===== config.mk =====
export PLATFORM = asap7
export DESIGN_NAME = serial_adder
export DESIGN_NICKNAME = d
export VERILOG_FILES = /design/src/rtl/arith_pkg.sv /design/src/rtl/fa.sv /design/src/rtl/serial_adder.sv
export SDC_FILE = /design/constraint.sdc
export NUM_CORES = 1
export LEC_CHECK = 0
export ABC_AREA = 1
export BUFFER_PORTS_ARGS = -buffer_cell BUFx2_ASAP7_75t_R
export CORE_MARGIN = 2
export CORE_UTILIZATION = 58
export CORNER = BC
export CTS_BUF_LIST = BUFx16f_ASAP7_75t_R
export CTS_CLUSTER_DIAMETER = 20
export CTS_CLUSTER_SIZE = 14
export DETAILED_ROUTE_END_ITERATION = 16
export PLACE_DENSITY = 0.81
export RECOVER_POWER = 25
export SYNTH_ARGS = -nofsm -noshare
export SYNTH_HDL_FRONTEND = slang
export SYNTH_HIERARCHICAL = 1
export SYNTH_MINIMUM_KEEP_SIZE = 0
export SYNTH_SLANG_ARGS = --single-unit

===== constraint.sdc =====
# times in ps, capacitances in fF
create_clock -name clk_in -period 200 [get_ports clk_in]
set_input_delay 10 -clock clk_in [delete_from_list [all_inputs] [get_ports clk_in]]
set_output_delay 10 -clock clk_in [all_outputs]
set_load 2 [all_outputs]

===== src/rtl/arith_pkg.sv =====
// Shared arithmetic-block definitions: FSM state encodings and the
// sizing helper used by the bit-serial datapaths.
package arith_pkg;

    // Raw state encodings, kept as plain constants so other blocks and
    // checkers can compare against them without importing the enum type.
    localparam logic [1:0] ST_IDLE = 2'd0;
    localparam logic [1:0] ST_RUN  = 2'd1;
    localparam logic [1:0] ST_DONE = 2'd2;

    // Serial adder control states, bound to the raw encodings above.
    typedef enum logic [1:0] {
        S_IDLE = ST_IDLE,
        S_RUN  = ST_RUN,
        S_DONE = ST_DONE
    } state_e;

    // Width of a counter that must index bit positions 0 .. w-1.
    // Never narrower than one bit so a 2-bit datapath still gets a counter.
    function automatic int cnt_width(input int w);
        if (w <= 2) begin
            return 1;
        end else begin
            return $clog2(w);
        end
    endfunction

endpackage : arith_pkg


===== src/rtl/fa.sv =====
// Single-bit full adder cell shared by the serial arithmetic blocks.
module fa (
    input  logic a,
    input  logic b,
    input  logic ci,
    output logic s,
    output logic co
);

    // Purely combinational sum and majority-carry of the three input bits.
    always_comb begin
        s  = a ^ b ^ ci;
        co = (a & b) | (a & ci) | (b & ci);
    end

endmodule : fa


===== src/rtl/serial_adder.sv =====
// Bit-serial WIDTH-bit adder: operands are captured on an accepted start,
// one bit per clock is added LSB first through a single fa cell, and the
// registered sum/carry are published together with a one-cycle done pulse.
module serial_adder
    import arith_pkg::*;
#(
    parameter int WIDTH = 8
) (
    input  logic             clk_in,
    input  logic             rst_in,
    input  logic             start_in,
    input  logic [WIDTH-1:0] a_in,
    input  logic [WIDTH-1:0] b_in,
    input  logic             carry_in,
    output logic             ready_out,
    output logic             busy_out,
    output logic             done_out,
    output logic [WIDTH-1:0] sum_out,
    output logic             carry_out
);

    localparam int             CW       = cnt_width(WIDTH);
    localparam logic [CW-1:0]  CNT_ZERO = CW'(0);
    localparam logic [CW-1:0]  CNT_ONE  = CW'(1);
    localparam logic [CW-1:0]  CNT_LAST = CW'(WIDTH - 1);

    // Control state.
    state_e state_r;
    state_e state_next_s;

    // Operand, partial-sum and carry loop registers.
    logic [WIDTH-1:0] a_sh_r;
    logic [WIDTH-1:0] b_sh_r;
    logic [WIDTH-1:0] s_sh_r;
    logic             c_r;
    logic [CW-1:0]    cnt_r;

    // Published result and status flags (all registered).
    logic [WIDTH-1:0] sum_r;
    logic             carry_r;
    logic             ready_r;
    logic             busy_r;
    logic             done_r;

    // Bit-slice add results and derived datapath values.
    logic             fa_sum_s;
    logic             fa_co_s;
    logic             last_bit_s;
    logic [WIDTH-1:0] s_next_s;

    // One full-adder slice works on the current LSBs and the looped carry.
    fa u_fa (
        .a  (a_sh_r[0]),
        .b  (b_sh_r[0]),
        .ci (c_r),
        .s  (fa_sum_s),
        .co (fa_co_s)
    );

    // Partial sum after this bit and detection of the final bit position.
    always_comb begin
        s_next_s   = {fa_sum_s, s_sh_r[WIDTH-1:1]};
        last_bit_s = (cnt_r == CNT_LAST);
    end

    // State register; reset wins over every other event on the same edge.
    always_ff @(posedge clk_in) begin
        if (rst_in) begin
            state_r <= S_IDLE;
        end else begin
            state_r <= state_next_s;
        end
    end

    // Next-state decode: accept start only in IDLE, leave RUN after the last bit.
    always_comb begin
        state_next_s = state_r;
        case (state_r)
            S_IDLE: begin
                if (start_in) begin
                    state_next_s = S_RUN;
                end else begin
                    state_next_s = S_IDLE;
                end
            end
            S_RUN: begin
                if (last_bit_s) begin
                    state_next_s = S_DONE;
                end else begin
                    state_next_s = S_RUN;
                end
            end
            S_DONE: begin
                state_next_s = S_IDLE;
            end
            default: begin
                state_next_s = S_IDLE;
            end
        endcase
    end

    // Operand capture, right-shifting datapath, carry loop and bit counter.
    always_ff @(posedge clk_in) begin
        if (rst_in) begin
            a_sh_r <= {WIDTH{1'b0}};
            b_sh_r <= {WIDTH{1'b0}};
            s_sh_r <= {WIDTH{1'b0}};
            c_r    <= 1'b0;
            cnt_r  <= CNT_ZERO;
        end else begin
            case (state_r)
                S_IDLE: begin
                    if (start_in) begin
                        a_sh_r <= a_in;
                        b_sh_r <= b_in;
                        s_sh_r <= {WIDTH{1'b0}};
                        c_r    <= carry_in;
                        cnt_r  <= CNT_ZERO;
                    end else begin
                        cnt_r  <= cnt_r;
                    end
                end
                S_RUN: begin
                    a_sh_r <= {1'b0, a_sh_r[WIDTH-1:1]};
                    b_sh_r <= {1'b0, b_sh_r[WIDTH-1:1]};
                    s_sh_r <= s_next_s;
                    c_r    <= fa_co_s;
                    // Park the counter at zero on the last bit instead of wrapping.
                    if (last_bit_s) begin
                        cnt_r <= CNT_ZERO;
                    end else begin
                        cnt_r <= cnt_r + CNT_ONE;
                    end
                end
                default: begin
                    cnt_r <= cnt_r;
                end
            endcase
        end
    end

    // Result registers change only on the completing edge and hold otherwise.
    always_ff @(posedge clk_in) begin
        if (rst_in) begin
            sum_r   <= {WIDTH{1'b0}};
            carry_r <= 1'b0;
        end else if ((state_r == S_RUN) && last_bit_s) begin
            sum_r   <= s_next_s;
            carry_r <= fa_co_s;
        end else begin
            sum_r   <= sum_r;
            carry_r <= carry_r;
        end
    end

    // Status flags registered from the next state so they align with it.
    always_ff @(posedge clk_in) begin
        if (rst_in) begin
            ready_r <= 1'b1;
            busy_r  <= 1'b0;
            done_r  <= 1'b0;
        end else begin
            ready_r <= (state_next_s == S_IDLE);
            busy_r  <= (state_next_s == S_RUN);
            done_r  <= (state_next_s == S_DONE);
        end
    end

    // Drive ports straight from registers.
    assign ready_out = ready_r;
    assign busy_out  = busy_r;
    assign done_out  = done_r;
    assign sum_out   = sum_r;
    assign carry_out = carry_r;

endmodule : serial_adder

==> out/results.ini, run 1 <==
[worst_setup_path]
crit_type = flop to flop
cp_slowest_cell = DFFHQNx1
crit_path_cell_trace = INVx4 > OAI21x1 > BUFx6f > AO21x1 > NOR2x1
cp_max_fo = 42
setup.worst_path.end_class = flop
slowest_delay_ps = 52
cp.arrival_ps = 192
rr_worst_depth = 5
startpoint_type = flop
worst_ep_required_time_ps = 221

[pwr]
cellPowerDensity_nw_per_um2 = 24600
switching_share_pct = 24.53
comb_power_share_pct = 14.3
switching_power_w = 0.0002224
p_leak_nw = 21.12
ir_drop_mv = 8.036
p_int_w = 0.0006840
p_seq_share_pct = 36.0
power.share.clock_pct = 49.7

[synthesis]
syn_nets = 267
yosys_warnings = 33
syn_inst = 246
ys_ff_latch = 39
netlist_area_um2 = 31.14
synth-seq-area-share_pct = 36.52
avgSynthCellArea_um2 = 0.1266
synthDistinctLibCells = 20

[routing]
remaining_drc_errors = 0
firstDrtPassIters = 2
avgViaCountPerCell = 6.003
wl_um = 495
vias = 1987
routedWlPerCell_um = 1.495
postRouteAntennaNets = 0
first_iter_violations = 70

[placement]
finalWeightedCongestion = 0.5440
port_buffers = 31
dp_hpwl_um = 368.9

[layout]
areaGrowthSynthToFinish_pct = 18.30
drive_gt1_share_pct = 20.07
n_antenna_cell = 0
fillers = 238
utilization_pct = 72.53
layout.nets = 299

[global_routing]
grt.total_usage_pct = 4.969
grt_pass1_wl_um = 831
grt_overflow_total = 0
grt_pass1_vias = 1870
grt_max_degree = 43

[cts]
clock-sinks = 39
cts_buffer_depth = 2
cts_inserted_buffers = 5
clk_latency_ps = 31
root_buffer = BUFx16f
cts_tree = done
cts_resized = 0
htree_levels = 2
clk_pin_slew_worst_paths_ps = 9

[sta]
finalHoldViolCount = 0
rsz0062_at_grt = false
slew_viol_final = 0
fin_crit_ps = 171.0
worstMarginPinSlew_ps = 93.28
holdWs_ps = 5.565
setup_tns_ps = 0
skew_ps = 1.516
post-route-period-util_pct = 85.51
setup_violations = 0
relSlewSlack_pct = 70.85
fmax_mhz = 5847

[outcome]
status = complete, no violations

[worst_hold_path]
whs_path_depth = 5
hp-class = input pin to flop

[die]
rows = 26
dieArea_um2 = 128.3
ios = 32
start_util_pct = 61.31
coreArea_um2 = 50.80
dieWidth_um = 11.33
die_y_um = 11.33

[run]
drv_cap = 0

cell families after synthesis:
logic type                 Yosys count  synth area share (%)
AOI/OAI and AO/OA                   67                 23.88
buffers and inverters               63                 11.61
adders and majority gates            1                0.6554
DFF                                 39                 36.52
and+or+nand+nor                     76                 27.34
sequential cells by signal (all words and copies together), names as in the netlist:
name       count
s_sh_r         7
a_sh_r         8
b_sh_r         8
state_r        2
cnt_r          3
c_r            1
sum_out        8
carry_out      1
ready_out      1
layout make-up:
class,instances,area (µm²),share of cell area [%]
Inverter,48,2.245,6.094
Clock buffer,7,2.245,6.094
Clock inverter,1,0.05832,0.1583
Sequential cell,39,11.37,30.87
Tap cell,52,1.516,4.116
Multi-Input combinational cell,144,16.15,43.85
Timing Repair Buffer,40,3.251,8.825
routing by layer:
| metal | vias to the layer above | wire length, µm | share of wire (%) | GRT usage [%] |
|---|---|---|---|---|
| M1 | 835 | - | - | - |
| M2 | 1054 | 211 | 43 | 11.33 |
| M3 | 77 | 216 | 44 | 8.998 |
| M4 | 21 | 40 | 8.1 | 2.073 |
| M5 | 0 | 26 | 5.3 | 1.902 |
| M6 | 0 | 0 | 0 | 0 |
| M7 | - | 0 | 0 | 0 |
worst paths after layout:
kind / start / end / slack (ps)
max reg2reg: state_r[0] / a_sh_r[3] / 29
max: state_r[0] / a_sh_r[3] / 29
min: b_in[1] / b_sh_r[1] / 6
min reg2reg: sum_out[2] / sum_out[2] / 44
per-stage QoR:
| stage | setup WS (ps) | cell area, µm² | total power [W] | instances |
|---|---|---|---|---|
| floorplan | 45.20 | 31.14 | 0.0004449 | 246 |
| global placement | 43.29 | 34.39 | 0.0004607 | 321 |
| detailed placement | 42.04 | 34.39 | 0.0004615 | 321 |
| CTS | 37.78 | 36.84 | 0.0009091 | 331 |
| global route | 31.44 | 36.84 | 0.0009241 | 331 |
| finish | 28.98 | 36.84 | 0.0009063 | 331 |
worst max-delay path, delay by kind of cell, from the launching register on:
kind / cells / cell delay, ps
AO/OA/AOI/OAI: 2 / 40
flip-flops: 1 / 52
AND/OR/NAND/NOR: 1 / 8
buffers and inverters: 2 / 37
layout by cell type, fill, tap and decap left out:
master / Yosys / routed
AND3x1: 2 / 2
BUFx2: 8 / 33
BUFx3: 4 / 3
OA21x2: 2 / 2
NOR3x1: 15 / 15
NOR2x2: 1 / 1
INVx1: 44 / 44
AO21x1: 18 / 18
AOI22x1: 6 / 6
INVx3: 2 / 2
NAND3x1: 9 / 9
NAND2x1: 11 / 11
AOI21x1: 30 / 30
INVx4: 2 / 2
INVx2: 0 / 1
BUFx6f: 3 / 4
FAx1: 1 / 1
DFFHQNx1: 39 / 39
BUFx16f: 0 / 7
OAI21x1: 11 / 11
NAND2x2: 1 / 1
NOR2x1: 37 / 37
power groups by stage:
stage	Clock, W	Sequential [W]	Combinational [W]
after CTS	0.000453	0.000326	0.000130
after global routing	0.000462	0.000327	0.000136
after detailed placement	0	0.000333	0.000129
after global placement	0	0.000333	0.000128
after floorplan	0	0.000332	0.000113
final	0.000450	0.000326	0.000130
cells in the mapped netlist:
master / count / share of area, %
INVx1: 44 / 6.2
DFFHQNx1: 39 / 37
NOR2x1: 37 / 10
AOI21x1: 30 / 11
AO21x1: 18 / 5.1
NOR3x1: 15 / 7.7
NAND2x1: 11 / 3.1
OAI21x1: 11 / 4.1
NAND3x1: 9 / 4.6
BUFx2: 8 / 1.9
AOI22x1: 6 / 2.8
BUFx3: 4 / 1.1
BUFx6f: 3 / 1.4
AND3x1: 2 / 0.56
INVx3: 2 / 0.47
INVx4: 2 / 0.56
OA21x2: 2 / 0.66
FAx1: 1 / 0.66
NAND2x2: 1 / 0.47
NOR2x2: 1 / 0.47
what timing repair did:
action / 4_1_cts / 5_1_grt
endpoints found under the hold margin: 2 / 0
setup buffers: 0 / 0
hold buffers: 2 / 0
Power figures use the tool's default switching activity.
==> run 2: changes to the inputs <==
--- a/config.mk
+++ b/config.mk
@@ -8,13 +8,13 @@
 export ABC_AREA = 1
 export BUFFER_PORTS_ARGS = -buffer_cell BUFx2_ASAP7_75t_R
 export CORE_MARGIN = 2
-export CORE_UTILIZATION = 58
+export CORE_UTILIZATION = 59
 export CORNER = BC
-export CTS_BUF_LIST = BUFx16f_ASAP7_75t_R
+export CTS_BUF_LIST = BUFx4_ASAP7_75t_R BUFx8_ASAP7_75t_R
 export CTS_CLUSTER_DIAMETER = 20
 export CTS_CLUSTER_SIZE = 14
 export DETAILED_ROUTE_END_ITERATION = 16
-export PLACE_DENSITY = 0.81
+export PLACE_DENSITY = 0.83
 export RECOVER_POWER = 25
 export SYNTH_ARGS = -nofsm -noshare
 export SYNTH_HDL_FRONTEND = slang
==> out/results.ini, run 2 (synthesized netlist as in run 1, its figures left out) <==
[layout]
layout.nets = 319
layout.cells.non_filler = 351
fillers = 268
drive_gt1_share_pct = 25.42
layout_commonest_cell = BUFx2
final_cell_mix = 54 x BUFx2, 44 x INVx1, 39 x DFFHQNx1
n_antenna_cell = 0
areaGrowthSynthToFinish_pct = 17.60
utilization_pct = 72.64

[routing]
avgViaCountPerCell = 5.689
vias = 1997
routedWlPerCell_um = 1.402
remaining_drc_errors = 0
wl_um = 492
first_iter_violations = 58
firstDrtPassIters = 3
postRouteAntennaNets = 0

[pwr]
comb_power_share_pct = 21.0
p_int_w = 0.0004524
p_leak_nw = 19.99
ir_drop_mv = 4.145
switching_share_pct = 29.79
p_seq_share_pct = 50.0
cellPowerDensity_nw_per_um2 = 17590
power.share.clock_pct = 29.0
switching_power_w = 0.0001919

[cts]
htree_levels = 2
root_buffer = BUFx4
clk_latency_ps = 42
cts_buffer_depth = 2
clock-sinks = 39
cts_setup_buffers = 0
clk_pin_slew_worst_paths_ps = 17
cts_inserted_buffers = 5
cts_tree = done

[placement]
dp_hpwl_um = 354.9
place_inst = 321
finalWeightedCongestion = 0.5146
port_buffers = 31

[sta]
relSlewSlack_pct = 62.18
rsz0062_at_grt = false
setup_tns_ps = 0
slew_viol_final = 0
fmax_mhz = 5536
setup_violations = 0
skew_ps = 1.900
fin_crit_ps = 180.6
finalHoldViolCount = 0
worstMarginPinSlew_ps = 121.0
post-route-period-util_pct = 90.31

[global_routing]
grt.total_usage_pct = 5.049
grt_overflow_total = 0
grt_pass1_wl_um = 837
grt_pass1_vias = 1900
grt_max_degree = 27

[die]
coreArea_um2 = 50.42
dieArea_um2 = 126.9
start_util_pct = 61.77
ios = 32
rows = 26
dieWidth_um = 11.27
die_y_um = 11.27

[worst_setup_path]
cp_slowest_cell = DFFHQNx1
critical_path.top_delay_family = simple AND/OR/NAND/NOR gates
worstSetupPathDepth = 5
setup.worst_path.end_class = flop
rr_worst_depth = 5
crit_type = flop to flop
slowest_delay_ps = 54
cp.arrival_ps = 222
worst_ep_required_time_ps = 241
startpoint_type = flop
crit_path_cell_trace = INVx4 > NAND2x2 > NOR2x1 > INVx1 > AOI21x1
cp_max_fo = 26
path_buf_inv = 2

[outcome]
status = complete, no violations

[run]
drv_cap = 0

[worst_hold_path]
whs_path_depth = 3
hp-class = input pin to flop

run 2: worst reg2reg max path, stage delays in order, from the launching register on:
cell and delay [ps]:
DFFHQNx1 54, INVx4 19, NAND2x2 53, NOR2x1 34, INVx1 12, AOI21x1 8
run 2: cell type report:
cell class	count	area [µm²]	area share [%]
clock inverter	2	0.1312	0.3583
tap	52	1.516	4.140
clock buffer	6	0.6853	1.871
sequential	39	11.37	31.05
multi-input combinational	144	16.15	44.11
inverter	48	2.245	6.131
timing repair buffer	60	4.520	12.34
run 2: worst paths after layout:
check                                start  slack (ps)          to
worst min-delay path              start_in           4  state_r[0]
worst min register to register  sum_out[0]          44  sum_out[0]
worst max register to register  state_r[0]          19    cnt_r[2]
worst max-delay path            state_r[0]          19    cnt_r[2]
run 2: power groups by stage:
stage | logic (W) | clock network, W | registers (W)
5_1_grt | 0.000141 | 0.000197 | 0.000323
6_report | 0.000135 | 0.000187 | 0.000322
4_1_cts | 0.000136 | 0.000189 | 0.000323
3_3_place_gp | 0.000125 | 0 | 0.000333
3_5_place_dp | 0.000126 | 0 | 0.000333
2_1_floorplan | 0.000113 | 0 | 0.000332
run 2: timing repair:
item | CTS | global route
gates resized for setup | 0 | 0
hold endpoints to repair | 20 | 0
hold buffers | 22 | 0
run 2: per-stage QoR:
step                      instance area, µm²  setup slack (ps)  hold WS [ps]   power, W
after floorplan                        31.14             45.20         14.74  0.0004449
after global placement                 34.22             21.71         27.78  0.0004583
after detailed placement               34.22             17.04         27.98  0.0004592
after CTS                              36.64             23.07         3.333  0.0006468
after global routing                   36.63             15.04         3.137  0.0006610
final                                  36.63             19.38         3.787  0.0006443
run 2: metal layers:
layer	track usage [%]	vias up	wire, µm
M1	-	875	-
M2	10.71	1043	195
M3	9.819	60	240
M4	2.437	19	37
M5	1.616	0	18
M6	0	0	0
M7	0	-	0
==> run 3: changes to the inputs <==
--- a/config.mk
+++ b/config.mk
@@ -7,6 +7,7 @@
 export LEC_CHECK = 0
 export ABC_AREA = 1
 export BUFFER_PORTS_ARGS = -buffer_cell BUFx2_ASAP7_75t_R
+export CORE_ASPECT_RATIO = 0.8
 export CORE_MARGIN = 2
 export CORE_UTILIZATION = 59
 export CORNER = BC
==> out/results.ini, run 3 (synthesized netlist as in run 1, its figures left out) <==
[sta]
skew_ps = 2.038
fin_crit_ps = 172.9
relSlewSlack_pct = 74.31
rsz0062_at_grt = false
setup_tns_ps = 0
slew_viol_final = 0
post-route-period-util_pct = 86.43
finalHoldViolCount = 0
fmax_mhz = 5785
setup_violations = 0
worstMarginPinSlew_ps = 82.21

[routing]
firstDrtPassIters = 3
remaining_drc_errors = 0
postRouteAntennaNets = 0
avgViaCountPerCell = 5.997
vias = 2039
routedWlPerCell_um = 1.488
first_iter_violations = 24
wl_um = 506

[cts]
clock-sinks = 39
cts_tree = done
root_buffer = BUFx4
cts_buffer_depth = 2
htree_levels = 2
clk_latency_ps = 41
cts_resized = 0
clk_pin_slew_worst_paths_ps = 17
cts_inserted_buffers = 5

[worst_setup_path]
rr_worst_depth = 4
cp.arrival_ps = 202
crit_type = flop to flop
startpoint_type = flop
r2r_slack_ps = 27
worst_ep_required_time_ps = 229
setup.worst_path.end_class = flop
reg2reg_from = state_r[1]
cp_max_fo = 14
reg2reg_to = b_sh_r[7]

[pwr]
ir_drop_mv = 6.690
p_leak_nw = 19.75
totalPowerFinal_w = 0.0006184
cellPowerDensity_nw_per_um2 = 17160

[die]
rows = 23
dieArea_um2 = 127.3
dieWidth_um = 12.12
ios = 32
start_util_pct = 62.33
coreArea_um2 = 49.97
die_y_um = 10.50

[worst_hold_path]
hp-class = input pin to flop
hp-start = start_in
hold_path_end = a_sh_r[7]
whs_path_depth = 4

[layout]
layout.cells.non_filler = 340
fillers = 277
areaGrowthSynthToFinish_pct = 15.73
final_cell_mix = 50 x BUFx2, 44 x INVx1, 39 x DFFHQNx1
layout.nets = 316
layout_commonest_cell = BUFx2
utilization_pct = 72.13
drive_gt1_share_pct = 24.15
n_antenna_cell = 0

[global_routing]
grt.total_usage_pct = 5.080
grt_pass1_wl_um = 866
grt_overflow_total = 0
grt_max_degree = 29
grt_pass1_vias = 1949

[outcome]
status = complete, no violations

[placement]
port_buffers = 31
place_inst = 315
dp_hpwl_um = 363.8
finalWeightedCongestion = 0.5205

[run]
drv_cap = 0

==> run 3: routing by layer <==
layer	wire length, µm	GRT usage (%)	vias up
M1	-	-	867
M2	200	10.92	1055
M5	22	1.833	0
M4	45	2.382	25
M6	0	0	0
M7	0	0	-
M3	237	9.641	92
==> run 3: where the power goes <==
part	switching [W]	internal [W]	total (W)	leakage, nW
sequential	0.0000111	0.000312	0.000323	6.33
combinational	0.0000814	0.0000537	0.000135	13.0
clock	0.0000884	0.0000720	0.000160	0.457
==> run 3: worst max path at each step <==
stage | depth (start not counted) | start | end | slack [ps]
2_1_floorplan | 5 | state_r[0] | cnt_r[1] | 45
3_3_place_gp | 5 | state_r[0] | b_sh_r[5] | 32
3_5_place_dp | 6 | state_r[0] | a_sh_r[3] | 29
4_1_cts | 4 | state_r[1] | b_sh_r[7] | 33
5_1_grt | 4 | state_r[1] | a_sh_r[7] | 24
6_report | 4 | state_r[1] | b_sh_r[7] | 27
==> run 3: metrics by stage <==
stage / setup slack, ps / area (µm²) / hold WS [ps]
3_3_place_gp: 32.43 / 34.04 / 27.81
4_1_cts: 32.61 / 36.04 / 0.4974
3_5_place_dp: 29.06 / 34.04 / 28.21
6_report: 27.14 / 36.04 / 2.260
5_1_grt: 24.14 / 36.04 / 3.150
2_1_floorplan: 45.20 / 31.14 / 14.74
==> run 3: final cells by class <==
type                       instances  area, µm²  area share (%)
timing repair buffer              57      4.316           11.97
multi-input combinational        144      16.15           44.82
clock buffer                       6     0.6124           1.699
inverter                          48      2.245           6.230
tap                               46      1.341           3.722
sequential                        39      11.37           31.55
==> run 3: what timing repair did <==
action / CTS / global route
setup buffers: 0 / 0
hold endpoints to repair: 17 / 0
hold buffers: 19 / 0
==> run 3: worst max-delay path: stages (launching register included) <==
cell      delay, ps
DFFHQNx1         63
BUFx3            35
AND3x1           33
NAND2x1          10
AOI21x1           9
